`config.mk`:
```
export PLATFORM = asap7
export DESIGN_NAME = sdm_chan_ctrl
export DESIGN_NICKNAME = d
export VERILOG_FILES = /design/src/rtl/sdm_chan_ctrl.sv
export SDC_FILE = /design/constraint.sdc
export NUM_CORES = 1
export LEC_CHECK = 0
export BUFFER_PORTS_ARGS = -buffer_cell BUFx2_ASAP7_75t_R
export CAP_MARGIN = 20
export CELL_PAD_IN_SITES_DETAIL_PLACEMENT = 1
export CELL_PAD_IN_SITES_GLOBAL_PLACEMENT = 1
export CORE_UTILIZATION = 45
export CORNER = TC
export CTS_BUF_LIST = BUFx16f_ASAP7_75t_R
export DETAILED_ROUTE_END_ITERATION = 12
export PLACE_DENSITY = 0.83
export SETUP_SLACK_MARGIN = 10.0
export SLEW_MARGIN = 0
export SYNTH_ARGS = -nofsm -noshare
export SYNTH_HDL_FRONTEND = slang
export SYNTH_SLANG_ARGS = --single-unit
```
`constraint.sdc`:
```
# times in ps, capacitances in fF
create_clock -name clk -period 815 [get_ports clk]
set_input_delay 163 -clock clk [delete_from_list [all_inputs] [get_ports clk]]
set_output_delay 163 -clock clk [all_outputs]
set_load 2 [all_outputs]
```
`src/rtl/sdm_chan_ctrl.sv`:
```
// ----------------------------------------------------------------------------
// sdm_chan_ctrl
//
// Retune controller for a fractional-N synthesiser channel. It holds the
// current 22-bit divide word {div_n_o, sdm_in_o}. When it accepts a request,
// it ramps that word toward the requested target in steps of req_step LSBs.
// Once the target is reached, it waits SETTLE_CYC cycles and then pulses done.
// A request whose integer word is outside N_MIN..N_MAX is rejected with a
// one-cycle err pulse, and the current word is left unchanged.
//
// Handshake: req_valid/req_ready are strict valid/ready. A request transfers
// on the rising edge where both are 1. req_ready is 1 only in IDLE, so while
// a retune runs, req_valid and the request fields are not looked at.
//
// Ports
//   clk             clock, all state on rising edge
//   rst             synchronous active-high reset
//   req_valid       request present
//   req_ready       controller idle and able to accept
//   req_n[5:0]      target integer divide word
//   req_frac[15:0]  target fractional word
//   req_step[15:0]  ramp increment per cycle (0 = jump straight to target)
//   div_n_o[5:0]    integer word to divider/SDM adder
//   sdm_in_o[15:0]  fractional word to the SDM
//   sdm_nc_enable_o noise-cancel enable (off while retuning)
//   busy            retune in progress
//   done            one-cycle pulse at retune completion
//   err             one-cycle pulse when a request is rejected
//   o_dbg_state     current FSM state encoding, for observation
//
// All outputs come straight from registers. There is no input-to-output path.
// ----------------------------------------------------------------------------
module sdm_chan_ctrl #(
    parameter int SETTLE_CYC = 64,
    parameter int N_MIN      = 8,
    parameter int N_MAX      = 55,
    parameter int RST_N      = 30
) (
    input  logic        clk,
    input  logic        rst,
    input  logic        req_valid,
    output logic        req_ready,
    input  logic [5:0]  req_n,
    input  logic [15:0] req_frac,
    input  logic [15:0] req_step,
    output logic [5:0]  div_n_o,
    output logic [15:0] sdm_in_o,
    output logic        sdm_nc_enable_o,
    output logic        busy,
    output logic        done,
    output logic        err,
    output logic [1:0]  o_dbg_state
);

    typedef enum logic [1:0] {
        S_IDLE   = 2'd0,
        S_RAMP   = 2'd1,
        S_SETTLE = 2'd2,
        S_DONE   = 2'd3
    } state_t;

    localparam logic [21:0] RST_WORD    = {6'(RST_N), 16'h0000};
    localparam logic [9:0]  SETTLE_LAST = 10'(SETTLE_CYC - 1);

    state_t      r_state;
    logic [21:0] r_cur;
    logic [21:0] r_tgt;
    logic [15:0] r_step;
    logic [9:0]  r_cnt;
    logic        r_err;
    logic        r_nc_en;

    state_t      w_state_nxt;
    logic [21:0] w_cur_nxt;
    logic [21:0] w_tgt_nxt;
    logic [15:0] w_step_nxt;
    logic [9:0]  w_cnt_nxt;
    logic        w_err_nxt;
    logic        w_nc_nxt;

    logic        w_accept;
    logic        w_n_ok;
    logic [22:0] w_sum;
    logic [22:0] w_diff;

    assign w_accept = req_valid && (r_state == S_IDLE);
    assign w_n_ok   = (req_n >= 6'(N_MIN)) && (req_n <= 6'(N_MAX));

    // The ramp arithmetic is one bit wider than the word. On the way up,
    // the carry means the sum is past any 22-bit target. On the way down,
    // bit 22 set means the subtraction borrowed (underflowed).
    assign w_sum  = {1'b0, r_cur} + {7'd0, r_step};
    assign w_diff = {1'b0, r_cur} - {7'd0, r_step};

    always_comb begin
        w_state_nxt = r_state;
        w_cur_nxt   = r_cur;
        w_tgt_nxt   = r_tgt;
        w_step_nxt  = r_step;
        w_cnt_nxt   = r_cnt;
        w_err_nxt   = 1'b0;
        w_nc_nxt    = r_nc_en;

        case (r_state)
            S_IDLE: begin
                if (w_accept) begin
                    if (w_n_ok) begin
                        w_tgt_nxt   = {req_n, req_frac};
                        w_step_nxt  = req_step;
                        w_nc_nxt    = 1'b0;
                        w_state_nxt = S_RAMP;
                    end else begin
                        w_err_nxt = 1'b1;
                    end
                end
            end
            S_RAMP: begin
                if ((r_step == 16'd0) || (r_cur == r_tgt)) begin
                    w_cur_nxt   = r_tgt;
                    w_cnt_nxt   = 10'd0;
                    w_state_nxt = S_SETTLE;
                end else if (r_cur < r_tgt) begin
                    // Clamp at the target so the word never overshoots.
                    if (w_sum >= {1'b0, r_tgt}) begin
                        w_cur_nxt   = r_tgt;
                        w_cnt_nxt   = 10'd0;
                        w_state_nxt = S_SETTLE;
                    end else begin
                        w_cur_nxt = w_sum[21:0];
                    end
                end else begin
                    if (w_diff[22] || (w_diff[21:0] <= r_tgt)) begin
                        w_cur_nxt   = r_tgt;
                        w_cnt_nxt   = 10'd0;
                        w_state_nxt = S_SETTLE;
                    end else begin
                        w_cur_nxt = w_diff[21:0];
                    end
                end
            end
            S_SETTLE: begin
                if (r_cnt == SETTLE_LAST) begin
                    w_state_nxt = S_DONE;
                end else begin
                    w_cnt_nxt = r_cnt + 10'd1;
                end
            end
            S_DONE: begin
                // Noise cancel comes back on only after a completed retune.
                w_nc_nxt    = 1'b1;
                w_state_nxt = S_IDLE;
            end
            default: begin
                w_state_nxt = S_IDLE;
            end
        endcase
    end

    always_ff @(posedge clk) begin
        if (rst) begin
            r_state <= S_IDLE;
            r_cur   <= RST_WORD;
            r_tgt   <= RST_WORD;
            r_step  <= 16'd0;
            r_cnt   <= 10'd0;
            r_err   <= 1'b0;
            r_nc_en <= 1'b0;
        end else begin
            r_state <= w_state_nxt;
            r_cur   <= w_cur_nxt;
            r_tgt   <= w_tgt_nxt;
            r_step  <= w_step_nxt;
            r_cnt   <= w_cnt_nxt;
            r_err   <= w_err_nxt;
            r_nc_en <= w_nc_nxt;
        end
    end

    assign req_ready       = (r_state == S_IDLE);
    assign busy            = (r_state != S_IDLE);
    assign done            = (r_state == S_DONE);
    assign err             = r_err;
    assign sdm_nc_enable_o = r_nc_en;
    assign div_n_o         = r_cur[21:16];
    assign sdm_in_o        = r_cur[15:0];
    assign o_dbg_state     = r_state;

endmodule

```
== After elaboration in Yosys (flattened, before gate mapping) ==
Index checks and enable logic that the tools add are counted.
W data, S select, Z words.
Storage, ports and cells
  register bits: 74
  bits of input ports: 41
Cells by class
  reductions and logical operators: 14
  bitwise logic cells: 2
  add/subtract/negate cells: 3
  eq/ne operators: 11
  mux-type cells: 22
  $lt $le $gt $ge: 5
Operator list (number)
  $mux W22: 4
  $mux W10: 5
  $add A22 B16 Y23: 1
  $ge A23 B22 Y1: 1
  $sub A22 B16 Y23: 1
  $eq A22 B22 Y1: 1
  $le A22 B22 Y1: 1
  $lt A22 B22 Y1: 1
  $pmux W10 S2: 1
  $logic_not A16 Y1: 1
  $mux W2: 7
  $add A10 B1 Y10 const B: 1
  $eq A10 B6 Y1 const B: 1
  $ne A4 B4 Y1 const B: 2
  $pmux W2 S4: 1
  $ge A6 B4 Y1 const B: 1
  $le A6 B6 Y1 const B: 1
  $reduce_and A3 Y1: 2
  $reduce_bool A2 Y1: 3
  $reduce_and A5 Y1: 1
  $eq A2 B2 Y1 const B: 2
  $ne A2 B1 Y1 const B: 2
  $ne A2 B2 Y1 const B: 2
  $reduce_and A4 Y1: 1
  8 further kinds: 13

== Logic depth before layout (Yosys ltp) ==
Gate-level depths: netlist (run 1).
  depth in word-level cells: 7
  mapped depth: 18
  gate-level depth less buffers: 16

== Least setup slack after synthesis (run 1) ==
No wires, ideal clock.
  kind: register to register
  from: reg r_step[0]
  to: reg r_cur[14]
  path slack: 224.6 ps
  arrival: 569.9 ps
  library setup time: 20.5 ps
  clock period less this slack: 590.4 ps
  cell stages (with the launch flop): 18
  cells stage by stage: DFFHQNx1 INVx1 NAND2x1 FAx1 INVx1 OA211x2 OA31x2 AO21x1 AO211x2 AO221x1 OA211x2 AO221x1 AO221x1 OR3x2 AND2x4 BUFx6f AO221x1 AOI221x1
Between the ends
  word-level cells in the longest chain between the ends: 6
  elaborated cells on any way between the ends: 11
RTL lines
  start: declaration: line 68  | logic [15:0] r_step;
  start signal: assignment: line 172  | r_step <= w_step_nxt;
  $sub A22 B16 Y23: line 93  | assign w_diff = {1'b0, r_cur} - {7'd0, r_step};
  $le A22 B22 Y1: line 132  | if (w_diff[22] || (w_diff[21:0] <= r_tgt)) begin
  $logic_or A1 B1 Y1: line 132
  $mux W22: line 132
  $mux W22: line 122  | end else if (r_cur < r_tgt) begin
  $mux W22 *: line 118  | if ((r_step == 16'd0) || (r_cur == r_tgt)) begin
  end signal: assignment: line 170  | r_cur <= w_cur_nxt;
  end: declaration: line 66  | logic [21:0] r_cur;
Every way passes the cells marked *; elsewhere a longest branch is shown, timed or not.
A chain may end at the register's enable or synchronous reset.

== Worst setup path in the final report (run 1) ==
  from: reg r_cur[0]
  to: reg r_cnt[6]
Between the ends
  word-level cells in the longest chain between the ends: 5
  elaborated cells on any way between the ends: 14
RTL lines
  $sub A22 B16 Y23: line 93
  $le A22 B22 Y1: line 132
  $logic_or A1 B1 Y1: line 132
  $ne A4 B4 Y1 (no source line)
  $reduce_and A4 Y1 (no source line)
  end signal: assignment: line 173  | r_cnt <= w_cnt_nxt;
  end: declaration: line 69  | logic [9:0] r_cnt;
Parallel ways exist; a longest one is shown, timed or not.

==> results of run 1 <==
critical path, delay by kind of cell (launching register included):
family | cells | cell delay, ps
flops | 1 | 80
compound gates | 7 | 279
buf+inv | 2 | 44
simple gates | 4 | 165
xor+xnor | 1 | 28
fa+ha+maj | 2 | 65
layout by cell type, fill, tap and decap left out, types with 19 or more instances in the layout:
master / synthesis / layout
OR3x1: 22 / 22
AND3x1: 33 / 33
XNOR2x2: 76 / 76
AND2x2: 57 / 57
OA21x2: 32 / 32
AO22x1: 19 / 19
AOI221x1: 23 / 23
AO221x1: 33 / 33
OA211x2: 69 / 69
OAI21x1: 25 / 25
OR2x2: 28 / 28
MAJx2: 21 / 21
NAND2x1: 69 / 69
INVx1: 85 / 85
AO21x1: 97 / 97
BUFx2: 53 / 69
DFFHQNx1: 74 / 74
XOR2x2: 21 / 21
layer usage:
layer / vias to the layer above / track usage / part of all wire
M1: 3827 / - / -
M2: 5976 / 0.2735 / 0.38
M3: 665 / 0.2416 / 0.50
M4: 75 / 0.02143 / 0.098
M5: 0 / 0.02116 / 0.020
M6: 0 / 0 / 0
M7: - / 0 / 0
Yosys cell counts (19+ instances only):
master	count	area [sq um]
AND2x2	57	4.986
AND3x1	33	2.887
AO21x1	97	8.486
AO221x1	33	4.811
AO22x1	19	2.493
AOI221x1	23	4.695
BUFx2	53	3.864
DFFHQNx1	74	21.58
INVx1	85	3.718
MAJx2	21	2.756
NAND2x1	69	6.036
OA211x2	69	8.048
OA21x2	32	3.266
OAI21x1	25	2.916
OR2x2	28	2.449
OR3x1	22	1.925
XNOR2x2	76	12.19
XOR2x2	21	3.368
flip-flops by register name, indices dropped and copies added (netlist names):
register / count
err: 1
o_dbg_state: 2
r_cnt: 10
r_cur: 22
r_step: 16
r_tgt: 22
sdm_nc_enable_o: 1
cell families after synthesis:
group,Yosys count,synth area share
AO/OA/AOI/OAI,375,0.3641
XOR/XNOR,108,0.1354
adder cells (fa/ha/maj),23,0.02451
buffers and inverters,176,0.09070
flip-flops,74,0.1672
AND/OR/NAND/NOR,294,0.2181
power groups by stage:
stage	sequential, mW	clock, mW	combinational (mW)
after global placement	0.235	0	1.16
after detailed placement	0.235	0	1.17
final	0.234	0.134	1.18
after floorplan	0.172	0	1.12
after global routing	0.237	0.139	1.22
after CTS	0.233	0.135	1.17
worst max-delay path by stage:
stage	startpoint	end	cells after the start
5_1_grt	r_cur[0]$_SDFFE_PP0P_	r_cnt[6]$_SDFFE_PP0P_	16
4_1_cts	r_cur[0]$_SDFFE_PP0P_	r_cnt[6]$_SDFFE_PP0P_	16
2_1_floorplan	r_step[0]$_SDFFE_PP0P_	r_cur[14]$_SDFFE_PP0P_	17
3_5_place_dp	r_cur[0]$_SDFFE_PP0P_	r_cnt[6]$_SDFFE_PP0P_	16
3_3_place_gp	r_cur[0]$_SDFFE_PP0P_	r_cnt[6]$_SDFFE_PP0P_	16
6_report	r_cur[0]$_SDFFE_PP0P_	r_cnt[6]$_SDFFE_PP0P_	16
layout make-up:
cell class	count	area (sq um)	share of cell area
tap	124	3.616	0.02698
multi-input combinational	800	95.79	0.7148
inverter	93	4.199	0.03133
sequential	74	21.58	0.1610
clock buffer	9	2.887	0.02154
clock inverter	7	0.5686	0.004243
timing repair buffer	73	5.380	0.04014
==> flow_summary.json, run 1 <==
{
  "status": "finished clean",
  "synth-seq-area-share": 0.1672,
  "wl_per_cell_microns": 2.980,
  "drt_iter0_drc": 250,
  "gr-total-overflow": 0,
  "p_int_mw": 0.8280,
  "reg2reg_slack_ps": 137,
  "setup_tns_ps": 0,
  "p_leak_nw": 113.1,
  "p_seq_frac": 0.151,
  "r2r_start": "r_cur[0]$_SDFFE_PP0P_",
  "finalCritPeriodShare": 0.8321,
  "fin_crit_ps": 678.1,
  "synth-async-reset-ratio": 0,
  "cts_buffer_depth": 2,
  "ys_types": 54,
  "ant_nets": 0,
  "cp-end-kind": "flop",
  "p_switching_mw": 0.7238,
  "hpwlAfterDp_microns": 2697,
  "layout-drive-gt1-share": 0.4252,
  "worstPathRequired_ps": 856,
  "ir_drop_mv": 3.310,
  "p_per_area_nw_per_um2": 11580,
  "finalMaxSlewViolations": 0,
  "wirelength_m2_microns": 1345,
  "slowest_delay_ps": 80,
  "skew_ps": 4.846,
  "swShare": 0.4664,
  "hold_violations": 0,
  "total_power_mw": 1.552,
  "tightest_slew_ps": 235.1,
  "wl_m4_microns": 345,
  "cp_cell_sequence": "OR2x2 > INVx1 > FAx1 > MAJx2 > OAI21x1 > AO221x1 > AOI221x1 > OR3x2 > AND2x2 > XNOR2x2 > AND5x1 > AO211x2 > INVx3 > AO21x2 > AO22x2 > OA211x2",
  "cts_hold_buf": 0,
  "hold_path_depth": 2,
  "hp-start": "r_cnt[9]$_SDFFE_PP0P_",
  "synthesis.nets": 1093,
  "core_area_sq_um": 282.9,
  "place_ws_ps": 148.5,
  "synthCells": 1050,
  "finalWirelength_microns": 3516,
  "fin_cells": 1180,
  "slowest_stage": "DFFHQNx1",
  "portBuffers": 69,
  "stdcell_area_sq_um": 134.0,
  "power_frac_clock": 0.086,
  "path_max_fanout": 14,
  "dieArea_sq_um": 358.6,
  "ctsHtreeMaxLevel": 3,
  "timing.rr.end": "r_cnt[6]$_SDFFE_PP0P_",
  "ys_ff_latch": 74,
  "fin_util": 0.4737,
  "fin_hold_ws_ps": 82.62,
  "dpl_cell_area_sq_um": 130.6,
  "clock_sinks": 74,
  "cp_data_arrival_time_ps": 719,
  "fin_ws_ps": 136.9,
  "die_height_microns": 18.94,
  "hold_end": "r_cnt[9]$_SDFFE_PP0P_",
  "initial_core_util": 0.4562,
  "gp_congestion": 0.6268,
  "pwr-share-comb": 0.763,
  "crit_type": "flop to flop",
  "die_x_microns": 18.94,
  "gr-usage-all-layers": 0.1156,
  "cts_tree": "done",
  "cts_inserted_buffers": 9,
  "wl_m3_microns": 1755,
  "slew_headroom": 0.2653,
  "finalSetupViolCount": 0,
  "cts_setup_buffers": 0,
  "n_antenna_cell": 0,
  "fin_nets": 1094,
  "rr_worst_depth": 16,
  "dr.pass1.iters": 4,
  "yosys_warnings": 1,
  "rsz0062_at_grt": "false",
  "hold_class": "flop to flop",
  "grt_max_degree": 34,
  "routed_via_density": 8.935,
  "synth_area_per_cell_sq_um": 0.1229,
  "insertion_delay_ps": 50,
  "io_pins": 70,
  "synthesis.area_sq_um": 129.1,
  "grt_pass1_vias": 9382,
  "timing.fmax_ghz": 1.475,
  "grt_pass1_wl_microns": 5247,
  "yosys_most_used_dff": "DFFHQNx1",
  "vias": 10540,
  "cts.repair.resized": 0,
  "clk_pin_slew_worst_paths_ps": 11,
  "nFillCells": 1893,
  "rows": 62,
  "synthToLayoutAreaGrowth_pct": 3.829,
  "dp_cells": 1164,
  "crit_path_start_kind": "flop",
  "cts_root_buf": "BUFx16f",
  "max_cap_violations": 0,
  "drc_errors": 0
}
Note: power is estimated with default switching activity, not from simulation.
==> inputs of run 2 (changes only) <==
ABC_AREA = 1   (was unset)
CORE_UTILIZATION = 44   (was 45)
PLACE_DENSITY = 0.86   (was 0.83)
clock period = 560 ps   (was 815 ps; I/O delays follow)
==> run 2 against run 1 <==
Worst setup slack lost 170 ps. Synthesized area increased by 15%. Synthesized cell count is 31% higher. Register-to-register slack worse by 170 ps. Critical path type unchanged. The run now ends with setup timing unresolved. Die area rose by 16%.
==> flow_summary.json, run 2 <==
{
  "status": "complete, but fails checks",
  "violations": "setup timing",
  "synth-seq-area-share": 0.1454,
  "cts_root_buf": "BUFx16f",
  "rows": 67,
  "dieArea_sq_um": 414.7,
  "reg.largest.list": "r_cur (22), r_tgt (22), r_step (16)",
  "nFillCells": 2446,
  "seq_area_sq_um": 21.59,
  "max_cap_violations": 0,
  "gp_congestion": 0.6381,
  "grt_max_degree": 40,
  "crit_type": "flop to flop",
  "cts_buffer_depth": 2,
  "mostFrequentLayoutCells": "NOR2x1 (166), INVx1 (164), BUFx3 (152)",
  "synth_area_per_cell_sq_um": 0.1080,
  "cts_tree": "done",
  "fin_nets": 1587,
  "synth.most_common_cell": "NOR2x1",
  "layout-drive-gt1-share": 0.3480,
  "finalSetupViolCount": 33,
  "path_max_fanout": 6,
  "slew_headroom": 0.3640,
  "synthesis.nets": 1417,
  "grt_pass1_wl_microns": 6776,
  "synth-async-reset-ratio": 0,
  "insertion_delay_ps": 52,
  "fin_ws_ps": -34.80,
  "grt_pass1_vias": 12250,
  "initial_core_util": 0.4481,
  "worstPathRequired_ps": 592,
  "finalCritPeriodShare": 1.062,
  "yosys-top-cells-count": "NOR2x1 (174), INVx1 (171), AOI21x1 (149)",
  "wl_per_cell_microns": 2.739,
  "yosys_warnings": 1,
  "multi_input_area_sq_um": 113.1,
  "crit_path_start_kind": "flop",
  "ys_ff_latch": 74,
  "die_height_microns": 20.36,
  "clock_sinks": 74,
  "finalWirelength_microns": 4609,
  "synthToLayoutAreaGrowth_pct": 15.63,
  "dr.pass1.iters": 4,
  "yosysTopAreaCell": "DFFHQNx1",
  "ys_types": 39,
  "finalMaxSlewViolations": 0,
  "cts_inserted_buffers": 9,
  "cp-end-kind": "flop",
  "fin_crit_ps": 594.8,
  "routed_via_density": 7.750,
  "n_antenna_cell": 0,
  "cp_data_arrival_time_ps": 627,
  "ant_nets": 0,
  "clk_pin_slew_worst_paths_ps": 12,
  "drt_iter0_drc": 155,
  "ctsHtreeMaxLevel": 3,
  "cts_hold_buf": 0,
  "hold_class": "flop to flop",
  "rsz0062_at_grt": "true",
  "synthesis.area_sq_um": 148.4,
  "mostFrequentLayoutCell": "NOR2x1",
  "die_x_microns": 20.36,
  "drc_errors": 0,
  "fin_util": 0.5182,
  "gr-total-overflow": 0,
  "synthCells": 1374,
  "yosys-top-cells-area": "DFFHQNx1 (15%), AOI21x1 (12%), OAI21x1 (12%), NOR2x1 (10%), NAND2x1 (8.7%)",
  "io_pins": 70,
  "timing.fmax_ghz": 1.681,
  "core_area_sq_um": 331.2,
  "hold_violations": 0,
  "skew_ps": 5.185,
  "yosysTopAreaCellShare": 0.1454,
  "hpwlAfterDp_microns": 3488,
  "portBuffers": 69,
  "yosys_most_used_dff": "DFFHQNx1",
  "gr-usage-all-layers": 0.1326,
  "vias": 13040,
  "tightest_slew_ps": 203.5
}
==> run 2: cell count changes after synthesis, moves of 75 or more <==
cell     change
NAND2x1     +78
AOI21x1    +136
NOR2x1     +159
INVx1       +86
OA21x2      +75
OAI21x1    +123
==> run 2: per-layer routing <==
layer	track usage	routed length, microns	vias to the layer above
M7	0	0	-
M6	0	0	0
M5	0.02666	109	2
M4	0.02972	440	103
M3	0.2950	2463	813
M2	0.2853	1595	7297
M1	-	-	4828
==> run 2: worst max-delay path, cell delays in order (launching register included) <==
cell	delay (ps)
DFFHQNx1	55
INVx1	16
NAND2x1	20
FAx1	28
INVx1	26
OAI21x1	17
AOI21x1	22
NAND2x1	20
AOI21x1	31
BUFx3	29
NOR3x1	17
NAND2x1	26
AOI21x1	15
OAI21x1	31
INVx2	17
NAND3x1	21
NOR2x1	21
NOR2x2	21
AOI21x1	24
NOR2x2	17
OAI21x1	19
BUFx6f	35
AO21x1	25
AOI21x1	12
==> run 2: layout make-up <==
class / count / share of cell area
Clock buffer: 10 / 0.01869
Clock inverter: 6 / 0.002804
Inverter: 184 / 0.04886
Multi-Input combinational cell: 1036 / 0.6591
Sequential cell: 74 / 0.1258
Tap cell: 134 / 0.02277
Timing Repair Buffer: 239 / 0.1219
==> run 2: repair_timing <==
action                                  in CTS  in global routing
pin swaps                                   75                 36
endpoints found under the setup margin      33                 34
setup buffers                               33                 15
cloned                                       2                  0
gates resized for setup                     19                  8
==> run 2: per-stage QoR <==
step / cell area [sq um] / std cells / setup TNS [ps] / hold WS [ps] / worst slack (ps)
after global placement: 162.4 / 1619 / -26.76 / 64.07 / -5.450
final: 171.6 / 1683 / -819.4 / 65.78 / -34.80
after floorplan: 148.8 / 1374 / -240.4 / 60.48 / -23.16
after CTS: 169.9 / 1670 / -173.7 / 65.54 / -12.68
after detailed placement: 162.4 / 1619 / -241.6 / 65.90 / -19.92
after global routing: 171.6 / 1683 / -1465 / 69.04 / -54.41
==> run 2: worst paths after layout <==
kind | start | end | slack, ps | cells after the start
min | r_cnt[4]$_SDFFE_PP0P_ | r_cnt[4]$_SDFFE_PP0P_ | 66 | 2
max | r_step[0]$_SDFFE_PP0P_ | r_cnt[6]$_SDFFE_PP0P_ | -35 | 23
max reg2reg | r_step[0]$_SDFFE_PP0P_ | r_cnt[6]$_SDFFE_PP0P_ | -35 | 23
min reg2reg | r_cnt[4]$_SDFFE_PP0P_ | r_cnt[4]$_SDFFE_PP0P_ | 66 | 2
==> run 2: cells by family (layout without fill, tap and decap cells) <==
logic type / count (synthesis) / count (layout) / share of synthesized area
AOI/OAI and AO/OA: 506 / 506 / 0.3811
and+or+nand+nor: 460 / 461 / 0.2998
buffers and inverters: 265 / 439 / 0.09992
DFF: 74 / 74 / 0.1454
xor gates and xnor gates: 60 / 60 / 0.06485
adders and majority gates: 9 / 9 / 0.008941
Power of run 2 is left out: the tool's default activity adds up to more than one toggle a clock period on the data nets, which glitch-free logic cannot reach.
==> inputs of run 3 (changes only) <==
REMOVE_ABC_BUFFERS = 1   (was unset)
==> run 3 against run 2 <==
The run still ends with setup timing unresolved. Die area unchanged. Maximum frequency is 0.78% higher. Critical path depth fell by 2. Clock skew barely moved. Non-clock buffer count is 3 lower. Via count grew 0.45%. Global-route usage fell by 0.54 points. Register-to-register slack gained 5 ps. First-iteration DRC count shrank 5.2%. Sequential share of layout area barely moved. Critical path type unchanged. Largest cell class unchanged.
==> flow_summary.json, run 3 (synthesized netlist as in run 2, its figures left out) <==
{
  "cp-end-kind": "flop",
  "worstPathRequired_ps": 597,
  "ant_nets": 0,
  "clock_sinks": 74,
  "wirelength_m2_microns": 1617,
  "initial_core_util": 0.4481,
  "die_height_microns": 20.36,
  "dieArea_sq_um": 414.7,
  "fin_crit_ps": 590.2,
  "synthToLayoutAreaGrowth_pct": 15.65,
  "dr.pass1.iters": 4,
  "path_max_fanout": 4,
  "max_cap_violations": 0,
  "cp_cell_sequence": "NAND2x1 > FAx1 > INVx1 > OAI21x1 > AOI21x1 > NAND2x2 > AOI21x1 > NOR3x1 > NAND3x1 > BUFx3 > AOI21x1 > AOI21x1 > AOI21x1 > NAND2x1 > NOR2x2 > AOI21x1 > NOR2x2 > OAI21x1 > NAND2x1 > AND2x2 > NOR2x1",
  "drt_iter0_drc": 147,
  "wl_m4_microns": 477,
  "cts_inserted_buffers": 9,
  "crit_start": "r_cur[0]$_SDFFE_PP0P_",
  "rsz0062_at_grt": "true",
  "hold_class": "flop to flop",
  "cts_tree": "done",
  "vias": 13100,
  "gr-usage-all-layers": 0.1272,
  "hp-start": "r_cnt[4]$_SDFFE_PP0P_",
  "dpl_cell_area_sq_um": 163.4,
  "cts_hold_buf": 0,
  "clk_pin_slew_worst_paths_ps": 13,
  "stdcell_area_sq_um": 171.6,
  "gr-total-overflow": 0,
  "finalSetupViolCount": 33,
  "crit_family": "simple AND/OR/NAND/NOR gates",
  "crit_path_start_kind": "flop",
  "mostFrequentLayoutCell": "NOR2x1",
  "portBuffers": 69,
  "insertion_delay_ps": 52,
  "cp.buffers_inverters": 2,
  "layout-drive-gt1-share": 0.3435,
  "fin_ws_ps": -30.18,
  "finalWirelength_microns": 4568,
  "tightest_slew_ps": 209.8,
  "slowest_delay_ps": 70,
  "skew_ps": 5.212,
  "hpwlAfterDp_microns": 3438,
  "violations": "setup timing",
  "grt_pass1_vias": 12100,
  "cp_data_arrival_time_ps": 627,
  "crit_top_cell": "AOI21x1",
  "mostFrequentLayoutCells": "NOR2x1 (170), INVx1 (167), AOI21x1 (149)",
  "cts_root_buf": "BUFx16f",
  "finalMaxSlewViolations": 0,
  "core_area_sq_um": 331.2,
  "n_antenna_cell": 0,
  "grt_max_degree": 40,
  "slowest_stage": "DFFHQNx1",
  "drc_errors": 0,
  "gp_congestion": 0.6362,
  "wl_m3_microns": 2358,
  "reg.largest.list": "r_cur (22), r_tgt (22), r_step (16)",
  "finalCritPeriodShare": 1.054,
  "ctsHtreeMaxLevel": 3,
  "crit_type": "flop to flop",
  "hold_violations": 0,
  "io_pins": 70,
  "slew_headroom": 0.3444,
  "wl_per_cell_microns": 2.719,
  "rows": 67,
  "r2r_start": "r_cur[0]$_SDFFE_PP0P_",
  "fin_nets": 1584,
  "status": "complete, but fails checks",
  "cts_buffer_depth": 2,
  "timing.fmax_ghz": 1.694,
  "routed_via_density": 7.799,
  "grt_pass1_wl_microns": 6553,
  "die_x_microns": 20.36,
  "nFillCells": 2455
}
[run 3: cell types whose count changed in the layout (fill, tap and decap cells not counted), sizes merged]
cell	change
BUF	-2
INV	-1
[run 3: final timing paths]
path                      endpoint  depth (start not counted)  slack, ps
max          r_cnt[8]$_SDFFE_PP0P_                         21        -30
min reg2reg  r_cnt[4]$_SDFFE_PP0P_                          2         68
max reg2reg  r_cnt[8]$_SDFFE_PP0P_                         21        -30
min          r_cnt[4]$_SDFFE_PP0P_                          2         68
[run 3: layout make-up]
type	instances	area [sq um]	area share
multi-input combinational	1036	112.8	0.6573
sequential	74	21.64	0.1261
timing repair buffer	236	20.92	0.1219
inverter	184	8.340	0.04859
tap	134	3.907	0.02277
clock buffer	11	3.528	0.02056
clock inverter	5	0.4811	0.002804
[run 3: what timing repair did]
action,in CTS,in global routing
hold endpoints to repair,0,0
pin swaps,38,44
setup buffers,14,19
setup endpoints to repair,32,34
resized for setup,13,12
gates cloned,1,1
[run 3: layer usage]
metal	part of all wire	GRT usage	vias up
M7	0	0	-
M6	0.00022	0	0
M5	0.025	0.01679	2
M4	0.10	0.02897	92
M3	0.52	0.2794	813
M2	0.35	0.2853	7373
M1	-	-	4822
[run 3: tightest hold or removal path, delay by kind of cell (launching register included)]
| kind | cells | cell delay, ps |
|---|---|---|
| AOI/OAI and AO/OA | 1 | 12 |
| buffers and inverters | 1 | 20 |
| DFF | 1 | 49 |
[run 3: metrics by stage]
stage	cells	worst slack (ps)	hold slack [ps]	utilization	TNS (ps)
detailed placement	1630	-17.12	64.49	0.4935	-245.8
global placement	1630	1.279	62.71	0.4935	0
floorplan	1293	-174.5	60.48	-	-3969
finish	1680	-30.18	68.06	0.5182	-774.1
CTS	1661	-12.99	63.64	0.5114	-258.7
global route	1680	-47.87	70.16	0.5182	-1329
Power of run 3 is left out for the same reason.
